`src/rtl/h80cpu_uart_rx_io.sv`:
```
// h80cpu UART receive responder: 8N1 deserialiser into a byte FIFO, drained by
// CPU reads over the run/done toggle handshake (CPU clk sampled on sysclk).
package h80cpu_bus_pkg;
  typedef enum logic [1:0] {
    bus_cmd_idle_b  = 2'd0,
    bus_cmd_read_b  = 2'd1,
    bus_cmd_write_b = 2'd2
  } bus_cmd_t;
endpackage

module h80cpu_uart_rx_io
  import h80cpu_bus_pkg::*;
#(
  parameter int CLK_FREQ   = 50000000,
  parameter int BAUD       = 115200,
  parameter int FIFO_DEPTH = 16,
  parameter int ADDR_W     = 16,
  parameter int DATA_W     = 32,
  parameter logic [ADDR_W-1:0] DATA_ADDR = 'h0001,
  parameter logic [ADDR_W-1:0] STAT_ADDR = 'h0002
) (
  input  logic              sysclk,
  input  logic              reset,
  input  logic              clk,
  input  logic [ADDR_W-1:0] addr,
  input  bus_cmd_t          cmd,
  input  logic              run,
  output logic [DATA_W-1:0] rd_data,
  output logic              done,
  input  logic              uart_rxp,
  output logic              rx_irq
);
  localparam int DIV  = CLK_FREQ / BAUD;
  localparam int HALF = DIV / 2;
  localparam int CW   = $clog2(DIV);
  localparam int AW   = $clog2(FIFO_DEPTH);

  typedef enum logic [2:0] {R_IDLE, R_START, R_DATA, R_STOP, R_WAIT_HIGH} rx_st_t;
  typedef enum logic {B_IDLE, B_WAIT_DATA} bus_st_t;

  logic [1:0]        r_sync;
  logic              w_rx_s;
  rx_st_t            r_rx_st, w_rx_nx;
  logic [CW-1:0]     r_cnt;
  logic [2:0]        r_bit;
  logic [7:0]        r_shreg;
  logic              w_tick_half, w_tick_bit, w_push, w_ferr;

  logic [7:0]        r_mem [FIFO_DEPTH];
  logic [AW-1:0]     r_wptr, r_rptr;
  logic [AW:0]       r_count, w_count_nx;
  logic              w_full, w_nempty, w_push_ok;
  logic              r_frame_err, r_overrun;

  bus_st_t           r_bus_st, w_bus_nx;
  logic              r_prev_clk, w_ev, w_pend;
  logic              w_pop, w_stat_rd;
  logic [DATA_W-1:0] w_stat;

  assign w_rx_s = r_sync[1];

  always_ff @(posedge sysclk) begin
    if (reset) r_sync <= 2'b11;
    else       r_sync <= {r_sync[0], uart_rxp};
  end

  // ---------------- RX deserialiser ----------------
  always_comb begin
    w_rx_nx     = r_rx_st;
    w_push      = 1'b0;
    w_ferr      = 1'b0;
    w_tick_half = (r_cnt == CW'(HALF - 1));
    w_tick_bit  = (r_cnt == CW'(DIV - 1));
    case (r_rx_st)
      R_IDLE:      if (!w_rx_s) w_rx_nx = R_START;
      R_START:     if (w_tick_half) w_rx_nx = w_rx_s ? R_IDLE : R_DATA;
      R_DATA:      if (w_tick_bit && r_bit == 3'd7) w_rx_nx = R_STOP;
      R_STOP: if (w_tick_bit) begin
        if (w_rx_s) begin w_push = 1'b1; w_rx_nx = R_IDLE; end
        else        begin w_ferr = 1'b1; w_rx_nx = R_WAIT_HIGH; end
      end
      R_WAIT_HIGH: if (w_rx_s) w_rx_nx = R_IDLE;
      default:     w_rx_nx = R_IDLE;
    endcase
  end

  always_ff @(posedge sysclk) begin
    if (reset) begin
      r_rx_st <= R_IDLE;
      r_cnt   <= '0;
      r_bit   <= '0;
      r_shreg <= '0;
    end else begin
      r_rx_st <= w_rx_nx;
      // counter restarts on every state change and at each bit boundary
      r_cnt   <= (w_rx_nx != r_rx_st || w_tick_bit) ? '0 : r_cnt + CW'(1);
      if (r_rx_st == R_START) r_bit <= '0;
      else if (r_rx_st == R_DATA && w_tick_bit) begin
        r_bit   <= r_bit + 3'd1;
        r_shreg <= {w_rx_s, r_shreg[7:1]};
      end
    end
  end

  // ---------------- FIFO ----------------
  assign w_full     = (r_count == (AW+1)'(FIFO_DEPTH));
  assign w_nempty   = (r_count != '0);
  assign w_push_ok  = w_push && !w_full;
  assign w_count_nx = r_count + (AW+1)'(w_push_ok) - (AW+1)'(w_pop);

  always_ff @(posedge sysclk) begin
    if (w_push_ok) r_mem[r_wptr] <= r_shreg;
  end

  always_ff @(posedge sysclk) begin
    if (reset) begin
      r_wptr      <= '0;
      r_rptr      <= '0;
      r_count     <= '0;
      r_frame_err <= 1'b0;
      r_overrun   <= 1'b0;
      rx_irq      <= 1'b0;
    end else begin
      if (w_push_ok) r_wptr <= r_wptr + AW'(1);
      if (w_pop)     r_rptr <= r_rptr + AW'(1);
      r_count <= w_count_nx;
      rx_irq  <= (w_count_nx != '0);
      // a new error in the same cycle as a status read survives the clear
      if (w_ferr)              r_frame_err <= 1'b1;
      else if (w_stat_rd)      r_frame_err <= 1'b0;
      if (w_push && w_full)    r_overrun   <= 1'b1;
      else if (w_stat_rd)      r_overrun   <= 1'b0;
    end
  end

  // ---------------- bus responder ----------------
  assign w_ev   = !r_prev_clk && clk;
  assign w_pend = (run != done);

  always_comb begin
    w_stat        = '0;
    w_stat[0]     = w_nempty;
    w_stat[1]     = r_frame_err;
    w_stat[2]     = r_overrun;
    w_stat[15:8]  = 8'(r_count);
  end

  always_comb begin
    w_bus_nx  = r_bus_st;
    w_pop     = 1'b0;
    w_stat_rd = 1'b0;
    case (r_bus_st)
      B_IDLE: if (w_ev && w_pend && cmd == bus_cmd_read_b) begin
        if (addr == DATA_ADDR) begin
          if (w_nempty) w_pop = 1'b1;
          else          w_bus_nx = B_WAIT_DATA;
        end else if (addr == STAT_ADDR) w_stat_rd = 1'b1;
      end
      B_WAIT_DATA: if (w_ev && w_nempty) begin
        w_pop    = 1'b1;
        w_bus_nx = B_IDLE;
      end
      default: w_bus_nx = B_IDLE;
    endcase
  end

  always_ff @(posedge sysclk) begin
    if (reset) begin
      r_bus_st   <= B_IDLE;
      r_prev_clk <= 1'b0;
      rd_data    <= '0;
      done       <= 1'b0;
    end else begin
      r_bus_st   <= w_bus_nx;
      r_prev_clk <= clk;
      if (w_pop) begin
        rd_data <= DATA_W'(r_mem[r_rptr]);
        done    <= !done;
      end else if (w_stat_rd) begin
        rd_data <= w_stat;
        done    <= !done;
      end
    end
  end
endmodule
```
`config.mk`:
```
export PLATFORM = asap7
export DESIGN_NAME = h80cpu_uart_rx_io
export DESIGN_NICKNAME = d
export VERILOG_FILES = /design/src/rtl/h80cpu_uart_rx_io.sv
export SDC_FILE = /design/constraint.sdc
export NUM_CORES = 1
export LEC_CHECK = 0
export BUFFER_PORTS_ARGS = -buffer_cell BUFx2_ASAP7_75t_R
export CAP_MARGIN = 40
export CORE_ASPECT_RATIO = 1.4
export CORE_MARGIN = 2
export CORE_UTILIZATION = 48
export CORNER = BC
export DETAILED_ROUTE_END_ITERATION = 16
export GPL_TIMING_DRIVEN = 0
export PLACE_DENSITY = 0.67
export SETUP_SLACK_MARGIN = 5.0
export SLEW_MARGIN = 20
export SYNTH_ARGS = -nofsm -noshare
export SYNTH_HDL_FRONTEND = slang
export SYNTH_SLANG_ARGS = --single-unit
```
`constraint.sdc`:
```
# times in ps, capacitances in fF
create_clock -name sysclk -period 465 [get_ports sysclk]
set_input_delay 69.75 -clock sysclk [delete_from_list [all_inputs] [get_ports sysclk]]
set_output_delay 69.75 -clock sysclk [all_outputs]
set_load 2 [all_outputs]
```
## Word-level counts from Yosys, hierarchy flattened

Memories as Yosys holds them, arrays and structs flattened. A register that Yosys moved wholly into a read port is not among the register bits.
Index checks and enable logic that the tools add are counted.
Widths: inputs -> output; s select.

| word-level totals | value |
|---|---|
| input bits | 23 |
| bits in writable memories | 128 |
| flip-flop bits (word level) | 57 |
| memories | 1 |

| operators by class | value |
|---|---|
| mux-type cells | 39 |
| equality and inequality tests | 13 |
| reductions and logical operators | 22 |
| add/subtract/negate cells | 6 |
| bitwise gates (word level) | 2 |

Memory list:

| memory | depth | width | rd ports | clocked after memory_dff | write ports | line | text |
|---|---|---|---|---|---|---|---|
| r_mem | 16 | 8 | 1 | 1 | 1 | 49 | `logic [7:0] r_mem [FIFO_DEPTH];` |

Operators with widths:

| cell | number |
|---|---|
| $mux 1 | 25 |
| $mux 3 | 6 |
| $eq 16x1->1 const B | 1 |
| $eq 16x2->1 const B | 1 |
| $mux 8 | 2 |
| $pmux 3 s5 | 1 |
| $reduce_bool 5->1 | 2 |
| $add 9x1->9 const B | 1 |
| $eq 9x8->1 const B | 1 |
| $eq 9x9->1 const B | 1 |
| $add 4x1->4 const B | 2 |
| $logic_and 1x1->1 | 8 |
| $mux 4 | 2 |
| $eq 3x2->1 const B | 2 |
| $eq 3x3->1 const B | 2 |
| $reduce_bool 2->1 | 3 |
| $reduce_or 2->1 | 3 |
| $add 5x1->5 | 1 |
| $eq 5x5->1 const B | 1 |
| $sub 5x1->5 | 1 |
| $pmux 1 s2 | 2 |
| $add 3x1->3 const B | 1 |
| $eq 3x1->1 const B | 1 |
| $logic_not 1->1 | 3 |
| other kinds (8) | 9 |

## Logic depth before layout (Yosys ltp)

Gate-level depths: netlist (run 1).

| depth | value |
|---|---|
| depth in word-level cells | 8 |
| mapped depth | 15 |

## Worst setup path before layout (run 1)

OpenSTA, ideal clock, no wires.

| path | value |
|---|---|
| path type | input to register |
| start | in addr[14] |
| end | reg rx_irq |
| arrival time | 368.6 ps |
| slack | 85.3 ps |
| buffers on the path | 2 |
| stages | 14 |
| data required time | 453.9 ps |
| cells stage by stage | OR4x1 > OR3x1 > OR5x1 > BUFx6f > AND2x2 > BUFx3 > XNOR2x2 > NAND2x1 > FAx1 > INVx1 > OR4x1 > AND3x1 > OA21x2 > OR5x1 |

| on the way | value |
|---|---|
| cells in the longest elaborated chain, start to end | 6 |

Ends and longest elaborated chain:

| what | line | text |
|---|---|---|
| start, declared | 25 | `input logic [ADDR_W-1:0] addr,` |
| $eq 16x1->1 | 154 | `if (addr == DATA_ADDR) begin` |
| $mux 1 | 154 |  |
| $mux 1 | 153 | `B_IDLE: if (w_ev && w_pend && cmd == bus_cmd_read_b) begin` |
| $pmux 1 s2 | 152 | `case (r_bus_st)` |
| $sub 5x1->5 | 109 | `assign w_count_nx = r_count + (AW+1)'(w_push_ok) - (AW+1)'(w_pop);` |
| $reduce_bool 5->1 | 127 | `rx_irq <= (w_count_nx != '0);` |
| end signal, assigned | 127 |  |
| end, declared | 31 | `output logic rx_irq` |

Every way passes these cells.
A chain may end at the register's enable or synchronous reset.

## Final worst setup path (run 1)

| path | value |
|---|---|
| start | reg r_count[0] |
| end | reg rx_irq |

| on the way | value |
|---|---|
| cells in the longest elaborated chain, start to end | 7 |
| elaborated cells between the ends (all ways) | 13 |
| those cells by class | 2 x add/sub; 1 x eq/ne; 5 x mux; 5 x reduce/logical |

Ends and longest elaborated chain:

| what | line | text |
|---|---|---|
| start, declared | 51 | `logic [AW:0] r_count, w_count_nx;` |
| start signal, assigned | 126 | `r_count <= w_count_nx;` |
| parallel branches: the longest is 5 deep, another holds $add 5x1->5 | -- |  |
| $sub 5x1->5 (*) | 109 |  |
| $reduce_bool 5->1 (*) | 127 |  |

Mark *: on every way between the ends.

==> impl_summary.txt, run 1 <==
----------------------------------------------------
[Run status]
  Run status ... finished, final reports clean

[Synth]
  FFs w/ async S/R, synth ... 0%
  Count of warnings emitted by yosys ... 1
  Summed instance area of the synthesized netlist ... 137.6 sq um
  Average instance area after synthesis ... 0.1263 sq um
  Share of the yosys chip area belonging to registers ... 40.04%
  Number of flip-flops and latches in the synthesized netlist ... 189
  Count of distinct cell types in the synthesized netlist ... 33
  Predominant post-synthesis flop cell ... DFFHQNx1
  Largest cells by area after synthesis ... DFFHQNx1, AOI21x1, AND2x2
  Cell type with the largest total area after synthesis ... DFFHQNx1
  Synth Instances ... 1090
  Proportion of netlist area held by the largest area contributor ... 40.04%

[Power and ir drop]
  Switching component of the power ... 0.2607 mW
  Switching Share ... 21.30%
  Part of the power in registers ... 50.2%
  Combinational share of power ... 2.2%
  Total leakage power ... 109.8 nW
  Share of power burned in the clock network ... 47.6%
  Peak supply drop ... 2.956 mV
  Internal portion of total power ... 0.9629 mW
  Power density cells ... 8074 nW/um^2

[Finish]
  Number of fill cells in the layout ... 1515
  Number of nets in the final layout ... 1187
  Proportion of layout cells with a drive suffix above 1 ... 36.77%
  Diodes inserted ... 0
  P&R area growth vs syn ... 10.12%
  Final Util ... 53.94%

[STA]
  Time the worst path needs with I/O delays and setup ... 366.1 ps
  Relative slew slack ... 80.16%
  Setup violators final ... 0
  Highest achievable clock rate ... 2731 MHz
  Final count of pins violating max slew ... 0
  Unrepaired setup endpoints after global routing ... no
  Aggregate negative setup slack ... 0 ps
  Worst clock skew on the final layout ... 5.204 ps
  Number of hold-slack violations in the final timing report ... 0
  Final worst path period share ... 78.74%
  Slew at the pin closest to its max-slew limit ... 63.50 ps

[Floorplan]
  Core Footprint ... 281.0 sq um
  Die Outline Area ... 440.1 sq um
  Rows ... 73
  Starting Density ... 48.98%
  Vertical die dimension ... 24.04 microns
  Die X ... 18.31 microns
  Count of boundary I/O pins ... 57

[Detailed routing]
  Average routed wire per standard cell ... 2.344 microns
  TritonRoute pass-1 iters ... 4
  Highest routing layer actually used ... M5
  Remaining routing DRC violations ... 0
  Length of routed M3 wiring ... 1.685 mm
  Total number of vias ... 9520
  Iteration-0 DRC count of the detailed router ... 301
  Final Routed Wirelength ... 3.097 mm
  Wire length on M4 ... 235 microns
  Average vias per placed instance ... 7.207
  Routed M2 length ... 1.084 mm
  Final ANT Viol Nets ... 0

[Hold path]
  Origin of the worst min-delay path ... uart_rxp
  Class of the worst hold path ... in -> reg
  Number of cells traversed by the worst hold path ... 2

[Clocking]
  Post-CTS Setup Repair Bufs ... 0
  Root Driver ... BUFx4
  Clock sink count ... 189
  Number of buffers on the longest clock path ... 2
  # resized after CTS ... 0
  Clk slew on worst S/H paths ... 16 ps
  Hold-fix buffers at CTS ... 0
  CTS H-tree lvls ... 4
  Clock tree from TritonCTS ... done
  CTS buffer count ... 17
  Clock Latency Late Sink ... 67 ps

[Place]
  Port buffer count ... 36
  Final Wtd Congestion ... 0.5847
  Half-perimeter wire length of the detailed placement result ... 2.389 mm

[Worst setup path]
  Critical path fanouts, max ... 10
  CP arrival ... 430 ps
  Type of the setup path with the least slack ... reg -> reg
  Source of the critical timing path ... r_count[0]
  Start of the worst register-to-register path ... r_count[0]
  Cells on worst reg2reg path ... 14
  Endpoint class of the critical path ... flop
  Critical Path Source Type ... flop
  Worst path required time ... 529 ps

[Run]
  Number of max-capacitance violations reported ... 0

[GRT]
  All-layer global routing usage ... 8.463%
  Maximum number of pins on one net before global-route repair ... 17
  Via count of the first global-routing pass ... 8757
  Global-route wire length before repair ... 4.697 mm
  Total global routing overflow ... 0

----------------------------------------------------
cell usage in the layout (no fill, tap or decap), types with 3 or more instances in the layout:
| cell type | Yosys | layout |
|---|---|---|
| DFFHQNx1 | 189 | 189 |
| BUFx24 | 0 | 4 |
| XNOR2x2 | 9 | 9 |
| NAND2x1 | 113 | 113 |
| AOI21x1 | 118 | 118 |
| BUFx2 | 84 | 121 |
| TIELOx1 | 1 | 19 |
| OAI21x1 | 4 | 4 |
| OR5x1 | 9 | 9 |
| INVx3 | 0 | 4 |
| BUFx3 | 5 | 5 |
| OR2x2 | 7 | 7 |
| AND4x1 | 26 | 26 |
| AO21x1 | 16 | 16 |
| OA21x2 | 26 | 26 |
| NOR3x1 | 3 | 3 |
| AND2x2 | 135 | 135 |
| AND5x2 | 3 | 3 |
| XOR2x2 | 5 | 5 |
| OA211x2 | 84 | 84 |
| BUFx10 | 0 | 16 |
| AND3x1 | 37 | 37 |
| BUFx4 | 3 | 4 |
| INVx1 | 118 | 118 |
| AND5x1 | 4 | 4 |
| OR3x1 | 52 | 52 |
| NOR2x1 | 9 | 9 |
| OR4x1 | 21 | 21 |
Yosys cell counts (9+ instances only):
| library cell | n |
|---|---|
| AND2x2 | 135 |
| AND3x1 | 37 |
| AND4x1 | 26 |
| AO21x1 | 16 |
| AOI21x1 | 118 |
| BUFx2 | 84 |
| DFFHQNx1 | 189 |
| INVx1 | 118 |
| NAND2x1 | 113 |
| NOR2x1 | 9 |
| OA211x2 | 84 |
| OA21x2 | 26 |
| OR3x1 | 52 |
| OR4x1 | 21 |
| OR5x1 | 9 |
| XNOR2x2 | 9 |
logic make-up after synthesis:
group                    synth area share (%)
flip-flops                              40.04
AO/OA/AOI/OAI                           21.09
other                                 0.03178
XOR/XNOR                                1.631
buffers and inverters                   8.845
AND/OR/NAND/NOR                         28.21
adder cells (fa/ha/maj)                0.1483
metal layers:
layer | track usage [%] | vias up
M5 | 2.422 | 0
M1 | - | 3772
M6 | 0 | 0
M4 | 2.571 | 63
M7 | 0 | -
M2 | 16.32 | 5257
M3 | 19.35 | 428
worst paths after layout:
| path | slack (ps) | end |
|---|---|---|
| hold / removal | 16 | r_sync[0] |
| setup / recovery | 99 | rx_irq |
| hold reg to reg | 31 | r_sync[1] |
| setup reg to reg | 99 | rx_irq |
cell type report:
cell class	instances	area (sq um)	share of cell area (%)
Buffer	93	7.013	4.627
Clock buffer	23	5.307	3.502
Clock inverter	8	0.9477	0.6253
Inverter	118	5.161	3.405
Multi-Input combinational cell	689	70.30	46.39
Sequential cell	189	55.11	36.36
Tap cell	146	4.257	2.809
Tie cell	19	0.8311	0.5483
Timing Repair Buffer	36	2.624	1.732
critical path, stage by stage, from the launching register on:
cell and delay, ps:
DFFHQNx1 53, AND4x1 31, AND2x2 22, OR5x1 34
BUFx6f 17, AND2x2 20, BUFx3 22, XNOR2x2 23
NAND2x1 8, FAx1 26, INVx1 9, OR4x1 31
AND3x1 15, OA21x2 18, OR5x1 32
power groups by stage:
stage               combinational (mW)  sequential, mW  clock [mW]
detailed placement              0.0265           0.636           0
CTS                             0.0266           0.615       0.586
global placement                0.0264           0.636           0
floorplan                       0.0202           0.636           0
global route                    0.0283           0.614       0.605
finish                          0.0268           0.615       0.582
state kept, by name, indices dropped and copies added (netlist names), named ones only:
name	flops
r_sync	2
rd_data	13
r_bit	3
r_prev_clk	1
r_bus_st	1
r_shreg	8
r_count	5
r_cnt	9
r_frame_err	1
rx_irq	1
done	1
r_wptr	4
r_rx_st	3
r_mem	128
r_overrun	1
r_rptr	4
metrics by stage:
stage | power [mW] | setup WS, ps | instance area [sq um] | hold WS, ps | instances
6_report | 1.224 | 98.86 | 151.6 | 15.83 | 1321
5_1_grt | 1.247 | 91.36 | 151.6 | 11.28 | 1321
4_1_cts | 1.227 | 98.70 | 151.6 | 15.26 | 1321
3_5_place_dp | 0.6628 | 55.52 | 145.3 | 31.48 | 1290
3_3_place_gp | 0.6627 | 56.55 | 145.3 | 30.85 | 1290
2_1_floorplan | 0.6562 | 85.29 | 138.4 | 30.38 | 1108
(Power assumes the default switching activity.)
==> run 2: changes to the inputs <==
==> constraint.sdc (replaced) <==
# times in ps, capacitances in fF
create_clock -name sysclk -period 364 [get_ports sysclk]
set_input_delay 54.6 -clock sysclk [delete_from_list [all_inputs] [get_ports sysclk]]
set_output_delay 54.6 -clock sysclk [all_outputs]
set_load 2 [all_outputs]
==> run 2 against run 1 <==
Sequential share of layout area shrank 0.17 points. Core utilization grew 0.28 points. Clock skew fell by 0.076 ps. Wire length rose by 1.1%. Largest cell class unchanged. Highest routed layer unchanged.
==> impl_summary.txt, run 2 (same netlist as run 1, synthesis figures left out) <==
----------------------------------------------------
[Run status]
  Run status ... finished, final reports clean

[Detailed routing]
  Total number of vias ... 9644 (+1.3%)
  Average routed wire per standard cell ... 2.363 microns (+0.79%)
  Length of routed M3 wiring ... 1.692 mm (+0.42%)
  Wire length on M4 ... 248 microns (+5.5%)
  Final Routed Wirelength ... 3.131 mm (+1.1%)
  Routed M2 length ... 1.110 mm (+2.4%)
  Average vias per placed instance ... 7.278 (+1.0%)
  Final ANT Viol Nets ... 0 (unchanged)
  Iteration-0 DRC count of the detailed router ... 170 (-44%)
  Remaining routing DRC violations ... 0 (unchanged)
  TritonRoute pass-1 iters ... 3 (-1)

[Floorplan]
  Vertical die dimension ... 24.04 microns (unchanged)
  Core Footprint ... 281.0 sq um (unchanged)
  Count of boundary I/O pins ... 57 (unchanged)
  Die X ... 18.31 microns (unchanged)
  Die Outline Area ... 440.1 sq um (unchanged)
  Starting Density ... 48.98% (unchanged)
  Rows ... 73 (unchanged)

[Hold path]
  Class of the worst hold path ... in -> reg

[GRT]
  Via count of the first global-routing pass ... 8688 (-0.79%)
  Global-route wire length before repair ... 4.699 mm (about the same)
  All-layer global routing usage ... 8.468% (about the same)
  Maximum number of pins on one net before global-route repair ... 17 (unchanged)
  Routing usage on M3 ... 19.15% (-0.20 points)
  Highest-utilization routing layer at the global route stage ... M3
  GRT M2 Usage ... 16.54% (+0.23 points)
  Total global routing overflow ... 0 (unchanged)
  Global-route track usage on M4 ... 2.658% (+0.087 points)

[Worst setup path]
  Endpoint class of the critical path ... flop
  Critical Path Sink ... rx_irq
  Source of the critical timing path ... r_count[2]
  Most common cell type on the critical path ... XNOR2x2
  Peak per-stage delay on the critical path ... 53 ps (about the same)
  Slack of the worst reg-to-reg path ... 15 ps (-84 ps)
  Cells on worst reg2reg path ... 14 (unchanged)
  Ordered list of cells on the worst path ... AND4x2, AND2x2, OR5x1, BUFx6f, AND2x4, BUFx6f, XNOR2x2, NAND2x1, FAx1, BUFx3, XNOR2x2, XNOR2x2, AOI21x1, OR5x1
  CP arrival ... 412 ps (-17 ps)
  Critical Path Source Type ... flop
  Worst path required time ... 427 ps (-102 ps)
  Critical Path Slowest Stage Cell ... DFFHQNx2
  Critical path fanouts, max ... 10 (unchanged)
  Start of the worst register-to-register path ... r_count[2]
  Type of the setup path with the least slack ... reg -> reg
  Capturing point of the worst reg2reg path ... rx_irq

[Finish]
  P&R area growth vs syn ... 10.69%
  Area of the multi-input gates ... 70.38 sq um (+0.10%)
  Number of fill cells in the layout ... 1465 (-3.3%)
  Storage cell area ... 55.14 sq um (about the same)
  Diodes inserted ... 0 (unchanged)
  Number of nets in the final layout ... 1191 (+0.34%)
  Commonest cells after routing, fill and taps aside ... DFFHQNx1, AND2x2, BUFx2, INVx1, AOI21x1
  Final Util ... 54.22% (+0.28 points)
  Most common cell after layout, fill and taps aside ... DFFHQNx1
  Most flop-heavy register ... r_mem
  Max FFs per register ... 128 (unchanged)
  Registers with the most flip-flops ... r_mem: 128 flops, rd_data: 13 flops, r_cnt: 9 flops
  Proportion of layout cells with a drive suffix above 1 ... 37.23% (+0.47 points)

[Place]
  Port buffer count ... 36 (unchanged)
  Final Wtd Congestion ... 0.5922 (+1.3%)
  Half-perimeter wire length of the detailed placement result ... 2.395 mm (+0.25%)
  Pre-CTS setup slack ... -21.47 ps (-76.99 ps)

[Clocking]
  Clock sink count ... 189 (unchanged)
  CTS H-tree lvls ... 4 (unchanged)
  Clock tree from TritonCTS ... done
  CTS buffer count ... 17 (unchanged)
  Clock Latency Late Sink ... 66 ps (about the same)
  Clk slew on worst S/H paths ... 14 ps (-2 ps)
  Root Driver ... BUFx4
  Number of buffers on the longest clock path ... 2 (unchanged)

[Power and ir drop]
  Part of the power in registers ... 49.4% (-0.8 points)
  Power density cells ... 10440 nW/um^2 (+29%)
  Peak supply drop ... 4.070 mV (+38%)
  Switching component of the power ... 0.3190 mW (+22%)
  Switching Share ... 20.06% (-1.2 points)
  Internal portion of total power ... 1.271 mW (+32%)
  Share of power burned in the clock network ... 48.4% (+0.8 points)
  Combinational share of power ... 2.2% (about the same)
  Final Power ... 1.591 mW (+30%)
  Total leakage power ... 111.0 nW (+1.1%)

[Run]
  Number of max-capacitance violations reported ... 0 (unchanged)

[STA]
  Smallest setup slack after layout ... 14.80 ps (-84.06 ps)
  Worst clock skew on the final layout ... 5.128 ps (-0.07625 ps)
  Final count of pins violating max slew ... 0 (unchanged)
  Number of hold-slack violations in the final timing report ... 0 (unchanged)
  Setup violators final ... 0 (unchanged)
  Highest achievable clock rate ... 2864 MHz (+4.9%)
  Final worst path period share ... 95.93% (+17 points)
  Time the worst path needs with I/O delays and setup ... 349.2 ps (-16.94 ps)
  Slew at the pin closest to its max-slew limit ... 63.07 ps (-0.4301 ps)
  Unrepaired setup endpoints after global routing ... no
  Relative slew slack ... 80.29% (+0.13 points)

----------------------------------------------------
## run 2: what timing repair did
item / 4_1_cts / 5_1_grt
gates resized for setup: 0 / 4
endpoints found under the hold margin: 1 / 0
pin swaps: 1 / 5
hold buffers: 1 / 0
setup buffers: 0 / 3
cloned: 0 / 0
endpoints found under the setup margin: 1 / 1
## run 2: worst min path at each step
| stage | slack (ps) | to | cells after the start | from |
|---|---|---|---|---|
| after global routing | 1 | r_prev_clk | 2 | clk |
| after CTS | 0.8 | r_prev_clk | 2 | clk |
| after global placement | 31 | r_sync[1] | 1 | r_sync[0] |
| after detailed placement | 31 | r_sync[1] | 1 | r_sync[0] |
| final | 4 | r_prev_clk | 2 | clk |
| after floorplan | 30 | r_sync[1] | 1 | r_sync[0] |
## run 2: power groups by stage
stage | combinational [mW] | sequential (mW) | clock [mW]
floorplan | 0.0257 | 0.813 | 0
global placement | 0.0338 | 0.813 | 0
detailed placement | 0.0340 | 0.813 | 0
CTS | 0.0343 | 0.786 | 0.774
global route | 0.0365 | 0.785 | 0.796
finish | 0.0346 | 0.785 | 0.771
## run 2: worst max-delay path, delay by kind of cell (launching register included)
family	cells	cell delay, ps
flops	1	53
buf+inv	3	52
compound gates	1	7
fa+ha+maj	1	26
xor+xnor	3	68
simple gates	6	138
## run 2: per-layer routing
layer | vias to the layer above | share of wire, %
M5 | 0 | 2.6
M4 | 61 | 7.9
M1 | 3780 | -
M3 | 416 | 54
M2 | 5387 | 35
M7 | - | 0
M6 | 0 | 0
## run 2: final cells by class
type | count | share of cell area (%)
Buffer | 93 | 4.651
Clock buffer | 28 | 3.962
Clock inverter | 3 | 0.3254
Inverter | 118 | 3.388
Multi-Input combinational cell | 689 | 46.20
Sequential cell | 189 | 36.19
Tap cell | 146 | 2.795
Tie cell | 19 | 0.5455
Timing Repair Buffer | 40 | 1.943
## run 2: through the flow
step / setup TNS, ps / instances / hold WS [ps] / cell area, sq um
final: 0 / 1325 / 4.208 / 152.3
after detailed placement: -21.47 / 1290 / 31.17 / 145.4
after global routing: 0 / 1325 / 0.9854 / 152.3
after CTS: 0 / 1322 / 0.8164 / 152.0
after floorplan: 0 / 1108 / 30.38 / 138.5
after global placement: -20.49 / 1290 / 30.96 / 145.4
